==> src/rtl/fdn_coef_loader.sv <==
// rtl/fdn_coef_loader.sv - coefficient stream loader for the diagram cores
// Optional double-buffered banking is enabled by defining FDN_COEF_DBUF_EN.
module fdn_coef_loader #(
  parameter int W_COEF    = 24,
  parameter int N_CHANALS = 32,
  parameter int N_DN      = 72,
  localparam int AW       = (N_CHANALS > 1) ? $clog2(N_CHANALS) : 1,
  localparam int DW       = (N_DN > 1) ? $clog2(N_DN) : 1
) (
  input  logic              clk,
  input  logic              rst,
  input  logic              coef_vld,
  input  logic              coef_last,
  output logic              coef_rdy,
  input  logic [W_COEF-1:0] coef_re,
  input  logic [W_COEF-1:0] coef_im,
  input  logic              data_busy,
  input  logic              frame_sync,
  output logic [N_DN-1:0]   wr_en,
  output logic [AW-1:0]     wr_addr,
  output logic [W_COEF-1:0] wr_re,
  output logic [W_COEF-1:0] wr_im,
  output logic              bank_sel,
  output logic              bank_wr,
  output logic              load_done,
  output logic              err_short,
  output logic              err_long,
  input  logic              err_clr
);

`ifdef FDN_COEF_DBUF_EN
  typedef enum logic [1:0] {LOAD, DRAIN, WAIT_SWAP} state_t;
`else
  typedef enum logic [1:0] {LOAD, DRAIN} state_t;
`endif

  state_t          state;
  state_t          state_nxt;
  logic [AW-1:0]   ch_cnt;
  logic [AW-1:0]   ch_nxt;
  logic [DW-1:0]   dn_cnt;
  logic [DW-1:0]   dn_nxt;
  logic            rdy_arm;
  logic            accept;
  logic            last_pos;
  logic            wr_v;
  logic            done_nxt;
  logic            set_short;
  logic            set_long;
  logic            swap;

  // rdy_arm holds the ready low for the first cycle after reset release
  assign accept   = coef_vld & coef_rdy;
  assign last_pos = (ch_cnt == AW'(N_CHANALS - 1)) && (dn_cnt == DW'(N_DN - 1));

`ifdef FDN_COEF_DBUF_EN
  // the coefficient memory can be refilled while the datapath reads the other bank
  assign coef_rdy = rdy_arm & ((state == LOAD) | (state == DRAIN));
`else
  // single bank: only load while the datapath is idle; frame_sync has no role
  logic unused_sync;
  assign unused_sync = frame_sync;
  assign coef_rdy    = rdy_arm & ((state == LOAD) | (state == DRAIN)) & ~data_busy;
`endif

  // next-state, counter advance and event decode
  always_comb begin
    state_nxt = state;
    ch_nxt    = ch_cnt;
    dn_nxt    = dn_cnt;
    wr_v      = 1'b0;
    done_nxt  = 1'b0;
    set_short = 1'b0;
    set_long  = 1'b0;
    swap      = 1'b0;
    case (state)
      LOAD: begin
        if (accept) begin
          wr_v = 1'b1;
          if (coef_last) begin
            ch_nxt = '0;
            dn_nxt = '0;
            if (last_pos) begin
              done_nxt = 1'b1;
`ifdef FDN_COEF_DBUF_EN
              state_nxt = WAIT_SWAP;
`endif
            end else begin
              set_short = 1'b1;
            end
          end else if (last_pos) begin
            set_long  = 1'b1;
            ch_nxt    = '0;
            dn_nxt    = '0;
            state_nxt = DRAIN;
          end else if (ch_cnt == AW'(N_CHANALS - 1)) begin
            ch_nxt = '0;
            dn_nxt = dn_cnt + DW'(1);
          end else begin
            ch_nxt = ch_cnt + AW'(1);
          end
        end
      end
      DRAIN: begin
        // excess beats are swallowed until the stream's own end marker
        if (accept && coef_last) begin
          ch_nxt    = '0;
          dn_nxt    = '0;
          state_nxt = LOAD;
        end
      end
`ifdef FDN_COEF_DBUF_EN
      WAIT_SWAP: begin
        // swap on a frame boundary, or at once when no frame is in flight
        if (frame_sync || !data_busy) begin
          swap      = 1'b1;
          state_nxt = LOAD;
        end
      end
`endif
      default: state_nxt = LOAD;
    endcase
  end

  // control state register
  always_ff @(posedge clk or posedge rst) begin
    if (rst) begin
      state   <= LOAD;
      ch_cnt  <= '0;
      dn_cnt  <= '0;
      rdy_arm <= 1'b0;
    end else begin
      state   <= state_nxt;
      ch_cnt  <= ch_nxt;
      dn_cnt  <= dn_nxt;
      rdy_arm <= 1'b1;
    end
  end

  // one-cycle registered write port toward the core memories
  always_ff @(posedge clk or posedge rst) begin
    if (rst) begin
      wr_en   <= '0;
      wr_addr <= '0;
      wr_re   <= '0;
      wr_im   <= '0;
    end else begin
      wr_en <= wr_v ? (N_DN'(1) << dn_cnt) : '0;
      if (wr_v) begin
        wr_addr <= ch_cnt;
        wr_re   <= coef_re;
        wr_im   <= coef_im;
      end
    end
  end

  // completion pulse and sticky error flags (a new error beats a clear)
  always_ff @(posedge clk or posedge rst) begin
    if (rst) begin
      load_done <= 1'b0;
      err_short <= 1'b0;
      err_long  <= 1'b0;
    end else begin
      load_done <= done_nxt;
      err_short <= set_short | (err_short & ~err_clr);
      err_long  <= set_long  | (err_long  & ~err_clr);
    end
  end

`ifdef FDN_COEF_DBUF_EN
  // bank pointer flips only when a completed load is handed over
  always_ff @(posedge clk or posedge rst) begin
    if (rst) begin
      bank_sel <= 1'b0;
    end else if (swap) begin
      bank_sel <= ~bank_sel;
    end
  end
  assign bank_wr = ~bank_sel;
`else
  logic unused_swap;
  assign unused_swap = swap;
  assign bank_sel    = 1'b0;
  assign bank_wr     = 1'b0;
`endif

endmodule

==> config.mk <==
export PLATFORM = ihp-sg13g2
export DESIGN_NAME = fdn_coef_loader
export DESIGN_NICKNAME = d
export VERILOG_FILES = /design/src/rtl/fdn_coef_loader.sv
export SDC_FILE = /design/constraint.sdc
export NUM_CORES = 1
export LEC_CHECK = 0
export BUFFER_PORTS_ARGS = -buffer_cell sg13g2_buf_2
export CORE_MARGIN = 20
export CORE_UTILIZATION = 51
export DETAILED_ROUTE_END_ITERATION = 10
export PLACE_DENSITY = 0.82
export SETUP_SLACK_MARGIN = 0.4
export SLEW_MARGIN = 20
export SYNTH_ARGS = -nofsm -noshare
export SYNTH_HDL_FRONTEND = slang
export SYNTH_SLANG_ARGS = --single-unit
==> constraint.sdc <==
create_clock -name clk -period 3.2 [get_ports clk]
set_input_delay 0.16 -clock clk [delete_from_list [all_inputs] [get_ports clk]]
set_output_delay 0.16 -clock clk [all_outputs]
set_load 0.01 [all_outputs]
==> ihp-sg13g2_excerpts/config.mk <==
# From ihp-sg13g2/config.mk (excerpt)
# The design's config.mk overrides what is set with ?=.
export DONT_USE_CELLS += \
sg13g2_lgcp_1 \
sg13g2_sighold \
sg13g2_slgcp_1 \
sg13g2_dfrbp_2
export IO_PLACER_V ?= Metal2
export IO_PLACER_H ?= Metal3
export CORE_MARGIN ?= 17.5
export PLACE_DENSITY ?= 0.65
export MIN_ROUTING_LAYER    ?= Metal2
export MAX_ROUTING_LAYER    ?= Metal5
==> ihp-sg13g2_excerpts/tech.lef <==
# From ihp-sg13g2/lef/sg13g2_tech.lef (excerpt)
LAYER Metal2
  TYPE ROUTING ;
  DIRECTION VERTICAL ;
  PITCH 0.48 ;
  WIDTH 0.20 ;
END Metal2
LAYER Metal3
  TYPE ROUTING ;
  DIRECTION HORIZONTAL ;
  PITCH 0.42 ;
  WIDTH 0.20 ;
END Metal3
LAYER Metal4
  TYPE ROUTING ;
  DIRECTION VERTICAL ;
  PITCH 0.48 ;
  WIDTH 0.20 ;
END Metal4
LAYER Metal5
  TYPE ROUTING ;
  DIRECTION HORIZONTAL ;
  PITCH 0.42 ;
  WIDTH 0.20 ;
END Metal5
# From ihp-sg13g2/lef/sg13g2_stdcell.lef (excerpt)
SITE CoreSite
  CLASS CORE ;
  SIZE 0.48 BY 3.78 ;
END CoreSite
==> ihp-sg13g2_excerpts/setRC.tcl <==
# From ihp-sg13g2/setRC.tcl (excerpt)
# kohm/um and pF/um, for estimates until the routed wires are extracted.
set_layer_rc -layer Metal2 -resistance 2.53519E-03 -capacitance 1.69121E-04
set_layer_rc -layer Metal3 -resistance 1.54329E-03 -capacitance 1.82832E-04
set_layer_rc -layer Metal4 -resistance 6.31424E-04 -capacitance 1.66454E-04
set_layer_rc -layer Metal5 -resistance 6.84051E-04 -capacitance 8.57431E-05
set_wire_rc -signal -resistance 2.07259E-03 -capacitance 1.73072E-04
set_wire_rc -clock -resistance 2.48603E-03 -capacitance 1.44812E-04
==> ihp-sg13g2_excerpts/cells.lib <==
/* Parts of the Liberty data used for synthesis and timing (excerpt, values as in the source). It
   holds, for a selection of cell families, the type with the most total area after synthesis (run
   1). Some cells of the worst setup path after synthesis (run 1) are included. Some of that path's
   arcs have their delay table, in full. The other tables are samples, cut to their first index
   points. Other cells, attributes and tables are omitted. */
/* ihp-sg13g2/lib/sg13g2_stdcell_typ_1p20V_25C.lib */
library (sg13g2_stdcell_typ_1p20V_25C) {
  delay_model : table_lookup;
  capacitive_load_unit (1,pf);
  leakage_power_unit : "1pW";
  time_unit : "1ns";
  voltage_unit : "1V";
  nom_temperature : 25;
  nom_voltage : 1.2;
  operating_conditions (sg13g2_stdcell_typ_1p20V_25C) {
    process : 1;
    temperature : 25;
    voltage : 1.2;
  }
  power_lut_template (POWER_7x7ds1) {
    variable_1 : input_transition_time;
    variable_2 : total_output_net_capacitance;
  }
  lu_table_template (TIMING_DELAY_7x7ds1) {
    variable_1 : input_net_transition;
    variable_2 : total_output_net_capacitance;
  }
  power_lut_template (passive_POWER_7x1ds1) {
    variable_1 : input_transition_time;
  }
  cell (sg13g2_buf_4) {
    area : 14.5152;
    cell_leakage_power : 337.354;
    pin (X) {
      direction : "output";
      function : "A";
    }
    pin (A) {
      direction : "input";
      capacitance : 0.00370215;
      rise_capacitance : 0.0038592;
      fall_capacitance : 0.00354511;
    }
  }
  cell (sg13g2_dfrbpq_1) {
    area : 48.9888;
    cell_leakage_power : 510.516;
    pin (Q) {
      direction : "output";
      function : "IQ";
      timing () {
        related_pin : "CLK";
        timing_sense : non_unate;
        timing_type : rising_edge;
        cell_rise (TIMING_DELAY_7x7ds1) {
          index_1 ("0.0186, 0.0966, 0.174, 0.3294, 0.6408, 1.263, 2.5074");
          index_2 ("0.001, 0.0234, 0.039, 0.0648, 0.108, 0.18, 0.3");
          values ( \
            "0.156312, 0.221556, 0.264872, 0.336742, 0.456284, 0.655461, 0.98727", \
            "0.193883, 0.259702, 0.303134, 0.374646, 0.494267, 0.693571, 1.02603", \
            "0.219552, 0.28525, 0.328671, 0.400172, 0.519756, 0.718981, 1.05283", \
            "0.258003, 0.323679, 0.367198, 0.438686, 0.558207, 0.75734, 1.0894", \
            "0.313349, 0.378983, 0.422406, 0.494019, 0.613563, 0.812697, 1.14462", \
            "0.389671, 0.455303, 0.498808, 0.570266, 0.689911, 0.889149, 1.22102", \
            "0.492522, 0.55849, 0.601935, 0.673454, 0.793027, 0.992345, 1.32417" \
          );
        }
      }
    }
    pin (CLK) {
      direction : "input";
      capacitance : 0.00276968;
      rise_capacitance : 0.00296935;
      fall_capacitance : 0.00253673;
      internal_power () {
        rise_power (passive_POWER_7x1ds1) {
          index_1 ("0.0186, 0.0966");
          values ( \
            "0.0110468, 0.0106605" \
          );
        }
      }
    }
    pin (D) {
      direction : "input";
      capacitance : 0.00141962;
      rise_capacitance : 0.00140953;
      fall_capacitance : 0.00142972;
    }
    pin (RESET_B) {
      direction : "input";
      capacitance : 0.00508666;
      rise_capacitance : 0.00509659;
      fall_capacitance : 0.00507838;
    }
    ff (IQ,IQN) {
      clear : "RESET_B'";
      clocked_on : "CLK";
      next_state : "D";
    }
  }
  cell (sg13g2_mux2_1) {
    area : 18.144;
    cell_leakage_power : 246.339;
    pin (X) {
      direction : "output";
      function : "(!S*A0)+(S*A1)";
      internal_power () {
        related_pin : "S";
        rise_power (POWER_7x7ds1) {
          index_1 ("0.0186, 0.0966, 0.174");
          index_2 ("0.001, 0.0234");
          values ( \
            "0.00907677, 0.00945737", \
            "0.00898543, 0.00934673", \
            "0.00895423, 0.00924473" \
          );
        }
      }
    }
    pin (A0) {
      direction : "input";
      capacitance : 0.00278055;
      rise_capacitance : 0.00282301;
      fall_capacitance : 0.00273808;
    }
    pin (A1) {
      direction : "input";
      capacitance : 0.00288461;
      rise_capacitance : 0.0029269;
      fall_capacitance : 0.00284232;
    }
    pin (S) {
      direction : "input";
      capacitance : 0.00505031;
      rise_capacitance : 0.00509659;
      fall_capacitance : 0.00500403;
    }
  }
  cell (sg13g2_nor2_1) {
    area : 7.2576;
    cell_leakage_power : 82.9235;
    pin (Y) {
      direction : "output";
      function : "!(A+B)";
    }
    pin (A) {
      direction : "input";
      capacitance : 0.00304068;
      rise_capacitance : 0.00301218;
      fall_capacitance : 0.00306918;
    }
    pin (B) {
      direction : "input";
      capacitance : 0.00291906;
      rise_capacitance : 0.00299277;
      fall_capacitance : 0.00284534;
    }
  }
  cell (sg13g2_nor2b_2) {
    area : 12.7008;
    pin (Y) {
      direction : "output";
      function : "!(A+!B_N)";
      timing () {
        related_pin : "B_N";
        timing_sense : positive_unate;
        timing_type : combinational;
        cell_rise (TIMING_DELAY_7x7ds1) {
          index_1 ("0.0186, 0.0966, 0.174, 0.3294, 0.6408, 1.263, 2.5074");
          index_2 ("0.001, 0.0468, 0.078, 0.1296, 0.216, 0.36, 0.6");
          values ( \
            "0.0785573, 0.213982, 0.30378, 0.452294, 0.700361, 1.11411, 1.80351", \
            "0.116584, 0.252127, 0.34221, 0.490906, 0.739416, 1.15316, 1.84362", \
            "0.14183, 0.278166, 0.368214, 0.51686, 0.765546, 1.17908, 1.86885", \
            "0.178896, 0.316831, 0.406917, 0.555457, 0.803968, 1.21797, 1.90772", \
            "0.230183, 0.372619, 0.462722, 0.611102, 0.859727, 1.27363, 1.96328", \
            "0.299348, 0.451771, 0.541562, 0.690273, 0.938432, 1.35275, 2.04218", \
            "0.39223, 0.563752, 0.653312, 0.801278, 1.05065, 1.46385, 2.15312" \
          );
        }
      }
    }
    pin (A) {
      direction : "input";
      capacitance : 0.00567165;
      rise_capacitance : 0.00582798;
      fall_capacitance : 0.00551533;
    }
    pin (B_N) {
      direction : "input";
      capacitance : 0.00268047;
      rise_capacitance : 0.00272502;
      fall_capacitance : 0.00263592;
    }
  }
}
; ---- Cells and area after synthesis (run 1), for the excerpt's cell types
[synth_cell_usage]
columns = cell_type, n, area_um2
row1 = dfrbpq_1, 142, 6956.4
row2 = mux2_1, 53, 961.6
row3 = nor2_1, 52, 377.4
row4 = buf_4, 10, 145.2
row5 = nor2b_2, 2, 25.4
row6 = types not in the excerpt (29), 145, 1393.4
row7 = all cells, 404, 9859.4

; ---- Cell delays on the worst setup path before layout (run 1)
; No wires, ideal clock.
[synth_launch]
path_kind = register to register
launch_clock_arrival_ns = 0.0000
[synth_path_arcs]
columns = cell_type, arc, edges, input_transition_ns, fanout, load_pF, cell_delay_ns, t_out_ns
row1 = dfrbpq_1, CLK to Q, rise to rise, 0.0000, 2, 0.0058, 0.1614, 0.1614
row2 = nor2b_2, B_N to Y, rise to rise, 0.0357, 9, 0.0336, 0.1832, 0.3446
row3 = nand4_1, C to Y, rise to fall, 0.1539, 2, 0.0060, 0.1603, 0.5050
row4 = buf_4, A to X, fall to fall, 0.1126, 10, 0.0286, 0.1245, 0.6295
row5 = or2_1, B to X, fall to fall, 0.0394, 1, 0.0036, 0.1019, 0.7314
row6 = buf_4, A to X, fall to fall, 0.0304, 6, 0.0335, 0.0907, 0.8221
row7 = nor2_2, A to Y, fall to rise, 0.0404, 1, 0.0014, 0.0472, 0.8693
[synth_capture]
t_arrival_ns = 0.8693
required_ns = 3.0744
slack_ns = 2.2051

==> flow_summary.toml, run 1 <==
[run_status]
outcome = "complete, but fails checks"
violations = "fanout limit"

[yosys]
netlist_top_cells_area = "dfrbpq_1, mux2_1, nor2_1"
yosys_warnings = 1
ys_types = 34
synth_top_cell_area_share = 0.706
netlist.top_cell.by_area = "dfrbpq_1"
synth_most_common_cell = "dfrbpq_1"
synth_flop_cell = "dfrbpq_1"
ys_seq_area_frac = 0.706
synthTopCellsByCount = "dfrbpq_1, mux2_1, nor2_1"
synth.avg_cell_area_um2 = 24.4
ys_ff_latch = 142
synth_area_mm2 = 0.00986
synth_cells = 404

[cts]
cts_buffers = 49
cts.htree.levels = 5
root_buffer = "buf_8"
cts_resized = 0
post-cts-setup-buffers = 0
clock_latency_ps = 370
cts.sinks = 142
clock_path_buffers = 3
cts-hold-fix-buffers = 49
clkSlewWorstSetupHoldPaths_ps = 30
tritoncts = "built"

[die]
taps = 0
io_pins = 186
die_w_um = 179
row_count = 36
die-area_mm2 = 0.0321
core_mm2 = 0.0189
die_h_um = 179
initial_core_util = 0.522

[sta]
fin_worst_skew_ps = 17.4
fmax_mhz = 692
fin_ws_ps = 1750
setup_viol = 0
rsz0062_at_grt = "no"
tightestPinTransition_ps = 442
final-hold-violation-count = 0
period_share = 0.452
drv_fanout = 1
final.setup.tns_ps = 0
relSlewSlack = 0.824
min_period_ps = 1450
slew_viol_final = 0

[detailed_routing]
drt_iter0_drc = 288
drc = 0
viasPerCell = 5.83
dr.pass1.iters = 5
wl_per_cell_um = 32.0
ant_nets = 0
via_count = 4178
wl_mm = 22.9

[worst_setup_path]
reg2regPathDepth = 5
reg2reg_to = "wr_re[8]"
critPathRequiredTime_ps = 3440
worst_setup_path_end_kind = "flop"
worst_r2r_startpoint = "state[0]"
crit_start = "state[0]"
critPathKind = "flop to flop"
crit_path_start_kind = "flop"
worst-path-max-fanout = 8
r2r_slack_ps = 1750
cp.arrival_ps = 1690

[power_and_ir_drop]
fin_total_pwr_w = 0.00527
power.leakage_nw = 445
ir_worst_vdd_mv = 2.83
power.density_mw_per_mm2 = 379

[place]
dp_cells = 605
dp_slack_ps = 1700
port_buffers = 182
hpwl_mm = 15.4
gp_congestion = 0.544

[global_route]
antenna_found_initial = 0
first_global_vias = 4241
grt_max_degree = 17
grt_pass1_wl_mm = 33.2
overflow = 0
track_usage = 0.0944

[worst_hold_path]
hold_path_depth = 3
holdPathEnd = "err_long"
hp-start = "coef_vld"
hold_path.class = "input port to flop"

[finish]
num_antenna_cells = 0
multi_input_area_mm2 = 0.00255
synthToLayoutAreaGrowth_pct = 41.2
fillers = 716
seqCellArea_mm2 = 0.00696
fin_nets = 760
drive_above_1_share = 0.336
final_cells = 717

[flow_run]
maxCapViolations = 0
## flip-flops by register name (all words and copies together), names as in the netlist, 5 cells and up
| signal | flops |
|---|---|
| wr_addr | 5 |
| wr_re | 24 |
| dn_cnt | 7 |
| wr_en | 72 |
| wr_im | 24 |
| ch_cnt | 5 |
## final cells by class
class / count / share of cell area
Tie cell: 3 / 0.00156
Inverter: 7 / 0.00274
Timing Repair Buffer: 275 / 0.199
Multi-Input combinational cell: 227 / 0.183
Sequential cell: 142 / 0.500
Clock inverter: 14 / 0.00548
Clock buffer: 49 / 0.108
## kinds of logic after synthesis
| family | count (synthesis) | share of synthesized area |
|---|---|---|
| flip-flops | 142 | 0.706 |
| XOR/XNOR | 3 | 0.00442 |
| AO/OA/AOI/OAI | 18 | 0.0173 |
| other | 2 | 0.00147 |
| AND/OR/NAND/NOR | 153 | 0.139 |
| multiplexers | 53 | 0.0975 |
| buffers and inverters | 33 | 0.0342 |
## worst max-delay path: stages (launching register included)
cell and delay, ps:
dfrbpq_1 210, nor2b_2 120, and2_1 230, buf_1 260, buf_1 270, mux2_1 220
## per-stage QoR
stage / hold WS [ps] / utilization / cell area, um^2
after floorplan: 283 / - / 9870
after global placement: 282 / 0.611 / 11500
after detailed placement: 288 / 0.611 / 11500
after CTS: 39.2 / 0.737 / 13900
after global routing: 14.9 / 0.737 / 13900
final: 37.0 / 0.737 / 13900
## cells in the final DEF (no fill, tap or decap), types with 5 or more instances in the layout
master / count
a21oi_1: 5
nor2_2: 6
buf_2: 182
or2_1: 12
mux2_1: 53
nand3_1: 8
o21ai_1: 11
buf_16: 16
buf_8: 33
and2_1: 6
buf_1: 44
dlygate4sd3_1: 49
nor3_1: 23
dfrbpq_1: 142
inv_1: 21
nor2_1: 52
nand2b_1: 7
nand2_1: 14
## metal layers
metal   wire length, um  track usage
Metal2            13500        0.267
Metal3             8640        0.125
Metal4              827      0.00300
Metal5               17            0
## report_power, final
part,internal (W),switching [W]
Sequential,0.00264,0.0000710
Clock,0.00149,0.000654
Combinational,0.000230,0.000185
## worst max path at each step
stage	endpoint	cells after the start
floorplan	ch_cnt[0]	1
global placement	wr_im[7]	6
detailed placement	wr_im[1]	6
CTS	wr_en[44]	5
global route	wr_en[45]	5
finish	wr_re[8]	5
Power figures use the tool's default switching activity.
==> inputs of run 2 (changes only) <==
==> constraint.sdc (replaced) <==
create_clock -name clk -period 1.4 [get_ports clk]
set_input_delay 0.07 -clock clk [delete_from_list [all_inputs] [get_ports clk]]
set_output_delay 0.07 -clock clk [all_outputs]
set_load 0.01 [all_outputs]
==> run 2 against run 1 <==
Effect of this change: the flow still finishes with violations (fanout limit); sequential power increased by 130%; core utilization increased by 7.2 points; setup slack got worse by 1600 ps; global-route usage increased by 0.47 points; clock skew increased by 5.1 ps; critical path depth decreased by 1; sequential share of layout area decreased by 4.4 points; design area increased by 9.8%; register-to-register slack got worse by 1600 ps; die area unchanged.
==> flow_summary.toml, run 2 (synthesis results as in run 1) <==
[run_status]
outcome = "complete, but fails checks"
violations = "fanout limit"

[die]
initial_core_util = 0.522
row_count = 36
core_mm2 = 0.0189
taps = 0
die_h_um = 179
io_pins = 186
die-area_mm2 = 0.0321
die_w_um = 179

[sta]
period_share = 0.867
final.setup.tns_ps = 0
rsz0062_at_grt = "yes"
relSlewSlack = 0.889
slew_viol_final = 0
tightestPinTransition_ps = 278
fin_worst_skew_ps = 22.4
setup_viol = 0
min_period_ps = 1210
fmax_mhz = 824
drv_fanout = 1
final-hold-violation-count = 0

[finish]
post-route-util = 0.810
max_flop_register = "wr_en"
final_cell_mix = "buf_2, dfrbpq_1, buf_1"
fin_nets = 826
num_antenna_cells = 0
largest_register_ffs = 72
drive_above_1_share = 0.451
final_common_cell = "buf_2"
largestRegisters = "wr_en x72, wr_im x24, wr_re x24"
synthToLayoutAreaGrowth_pct = 55.0

[power_and_ir_drop]
ir_worst_vdd_mv = 50.7
power.leakage_nw = 407
power.density_mw_per_mm2 = 798

[detailed_routing]
via_count = 4788
drc = 0
wl_metal3_mm = 9.83
wl_metal2_mm = 15.0
ant_nets = 0
dr.pass1.iters = 4
wl_mm = 26.8
drt_iter0_drc = 385
wl_per_cell_um = 34.2
wl_metal4_mm = 1.95
viasPerCell = 6.11

[place]
port_buffers = 182
hpwl_mm = 15.6
gp_congestion = 0.527

[cts]
cts_buffers = 49
root_buffer = "buf_8"
cts.htree.levels = 5
cts.sinks = 142
clock_path_buffers = 3
tritoncts = "built"
clock_latency_ps = 380
clkSlewWorstSetupHoldPaths_ps = 30

[global_route]
overflow = 0
grt_max_degree = 17
antenna_found_initial = 0
grt_pass1_wl_mm = 34.9
first_global_vias = 4530
track_usage = 0.0991

[worst_setup_path]
crit_path_start_kind = "flop"
critPathRequiredTime_ps = 1610
worst_setup_path_end_kind = "flop"
worst-path-max-fanout = 5
critPathKind = "flop to flop"
cp.arrival_ps = 1430

[flow_run]
maxCapViolations = 0

[worst_hold_path]
hold_path.class = "input port to flop"
-- run 2: per-stage QoR --
| step | hold slack, ps | cell area (um^2) | cells | power (W) | setup WS [ps] |
|---|---|---|---|---|---|
| after global routing | 89.8 | 15300 | 783 | 0.0125 | 121 |
| after detailed placement | 259 | 11600 | 613 | 0.00709 | 141 |
| after CTS | -11.2 | 14500 | 758 | 0.0121 | 361 |
| after global placement | 259 | 11600 | 613 | 0.00705 | 207 |
| after floorplan | 190 | 9870 | 405 | 0.00661 | 405 |
| final | 125 | 15300 | 783 | 0.0122 | 187 |
-- run 2: final cells by class --
class                      instances  area [um^2]
multi-input combinational        227         2840
tie                                3         21.8
sequential                       142         6970
timing repair buffer             341         3830
inverter                           7         43.5
clock inverter                    14         76.2
clock buffer                      49         1500
fill                             554         3590
-- run 2: worst paths after layout --
| check | from | to | slack (ps) | cells after the start |
|---|---|---|---|---|
| max | dn_cnt[0] | err_long | 190 | 4 |
| max in group asynchronous | rst | wr_re[22] | 500 | 5 |
| max reg2reg | dn_cnt[0] | err_long | 190 | 4 |
| min in group asynchronous | rst | wr_en[27] | 330 | 3 |
| min | data_busy | state[0] | 120 | 5 |
| min reg2reg | wr_addr[0] | wr_addr[0] | 300 | 2 |
-- run 2: report_power, final --
part,total [W],switching (W),internal [W]
Combinational,0.00108,0.000477,0.000602
Sequential,0.00619,0.000154,0.00604
Clock,0.00493,0.00152,0.00341
Total,0.0122,0.00215,0.0101
-- run 2: critical path, cell delays in order (launching register included) --
cell,delay [ps]
dfrbpq_2,210
nand3_1,140
nor4_2,260
nand4_1,270
o21ai_1,160
-- run 2: timing repair --
action,CTS,global route
endpoints found under the setup margin,122,135
setup buffers,30,25
pin swaps,14,38
endpoints found under the hold margin,54,0
gates resized for setup,60,83
hold buffers,52,0
-- run 2: metal layers --
metal	GRT usage	part of all wire	up-vias
Metal1	-	-	2220
Metal4	0.00257	0.073	0
Metal2	0.283	0.56	2313
Metal3	0.130	0.37	255
Metal5	0	0	-
==> inputs of run 3 (changes only) <==
--- a/config.mk
+++ b/config.mk
@@ -10,7 +10,7 @@
 export CORE_UTILIZATION = 51
 export DETAILED_ROUTE_END_ITERATION = 10
 export PLACE_DENSITY = 0.82
-export SETUP_SLACK_MARGIN = 0.4
+export SETUP_SLACK_MARGIN = 0.2
 export SLEW_MARGIN = 20
 export SYNTH_ARGS = -nofsm -noshare
 export SYNTH_HDL_FRONTEND = slang
==> run 3 against run 2 <==
Effect of this change: the run still ends with fanout limit unresolved; power decreased by 1.6%; via count decreased by 13%; setup slack improved by 67 ps; non-clock buffer count decreased by 49; clock power decreased by 1%; core utilization decreased by 6.1 points; highest routed layer unchanged.
==> flow_summary.toml, run 3 (synthesis results as in run 1) <==
[sta]
final.setup.tns_ps = 0
tightestPinTransition_ps = 329
period_share = 0.819
drv_fanout = 1
min_period_ps = 1150
setup_viol = 0
fmax_mhz = 872
hold_slack_ps = 262
rsz0062_at_grt = "yes"
relSlewSlack = 0.869
fin_worst_skew_ps = 6.46
final-hold-violation-count = 0
slew_viol_final = 0

[die]
core_mm2 = 0.0189
initial_core_util = 0.522
io_pins = 186
die_w_um = 179
die-area_mm2 = 0.0321
die_h_um = 179
taps = 0
row_count = 36

[detailed_routing]
drt_iter0_drc = 213
wl_per_cell_um = 30.2
viasPerCell = 5.65
via_count = 4144
wl_mm = 22.2
drc = 0
ant_nets = 0
dr.pass1.iters = 4

[place]
hpwl_mm = 15.6
gp_congestion = 0.527
port_buffers = 182

[finish]
num_antenna_cells = 0
max_flop_register = "wr_en"
drive_above_1_share = 0.342
fin_nets = 777
largest_register_ffs = 72
synthToLayoutAreaGrowth_pct = 43.4
largestRegisters = "wr_en x72, wr_im x24, wr_re x24"
final_common_cell = "buf_2"
final_cell_mix = "buf_2, dfrbpq_1, mux2_1, dlygate4sd3_1, nor2_1"

[cts]
cts.sinks = 142
tritoncts = "built"
cts_buffers = 49
clkSlewWorstSetupHoldPaths_ps = 30
clock_path_buffers = 3
root_buffer = "buf_8"
cts.htree.levels = 5
clock_latency_ps = 360

[global_route]
first_global_vias = 4353
grt_max_degree = 17
track_usage = 0.0917
grtUsagemetal3 = 0.125
grt_pass1_wl_mm = 32.5
grt_busiest_layer = "Metal2"
overflow = 0
grtUsagemetal4 = 0.00143
metal2_usage = 0.256
antenna_found_initial = 0

[power_and_ir_drop]
power.density_mw_per_mm2 = 850
ir_worst_vdd_mv = 6.20
power.leakage_nw = 440

[worst_setup_path]
worst-path-max-fanout = 8
crit_path_start_kind = "flop"
critPathKind = "flop to flop"
r2r_slack_ps = 250
critPathRequiredTime_ps = 1590
cp.arrival_ps = 1340
worst_setup_path_end_kind = "flop"

[worst_hold_path]
hold_path.class = "input port to flop"

[run_status]
outcome = "complete, but fails checks"
violations = "fanout limit"

[flow_run]
maxCapViolations = 0
run 3: worst paths after layout:
check                                 start          to  cells past startpoint
max in group asynchronous               rst  wr_addr[2]                      5
worst max-delay path                rdy_arm   wr_en[45]                      5
worst max register to register      rdy_arm   wr_en[45]                      5
worst min-delay path            coef_im[12]   wr_im[12]                      3
worst min register to register    err_short   err_short                      2
min in group asynchronous               rst   wr_en[27]                      3
run 3: metrics by stage:
step                      instances  setup WS [ps]  power [W]  instance area [um^2]   util
final                           734            254     0.0120                 14100  0.749
after global routing            734            194     0.0124                 14100  0.749
after CTS                       732            204     0.0120                 14100  0.747
after detailed placement        613            141    0.00709                 11600  0.616
after global placement          613            207    0.00705                 11600  0.616
after floorplan                 405            405    0.00661                  9870      -
run 3: area by class of cell:
| type | instances | area, um^2 |
|---|---|---|
| Sequential cell | 142 | 6960 |
| Fill cell | 687 | 4740 |
| Timing Repair Buffer | 292 | 2970 |
| Multi-Input combinational cell | 227 | 2560 |
| Clock buffer | 49 | 1500 |
| Clock inverter | 14 | 76.2 |
| Inverter | 7 | 43.5 |
| Tie cell | 3 | 21.8 |
run 3: repair_timing:
action,in CTS,in global routing
hold buffers,53,0
gates resized for setup,0,5
endpoints found under the hold margin,54,0
pin swaps,1,0
setup endpoints to repair,4,26
setup buffers,3,2
run 3: report_power, final:
| part | switching [W] | total, W | internal, W |
|---|---|---|---|
| Combinational | 0.000416 | 0.000955 | 0.000539 |
| Clock | 0.00145 | 0.00486 | 0.00341 |
| Sequential | 0.000157 | 0.00619 | 0.00603 |
| Total | 0.00203 | 0.0120 | 0.00998 |
run 3: worst max-delay path, stage by stage, from the launching register on:
cell and delay [ps]:
dfrbpq_1 180, nor2b_2 170, nand4_1 160, buf_2 140
buf_1 160, nor3_1 180
run 3: metal layers:
layer   vias to the layer above  wire length (um)
Metal5                        -                 0
Metal4                        0               496
Metal3                       81              8670
Metal2                     1947             13000
Metal1                     2116                 -
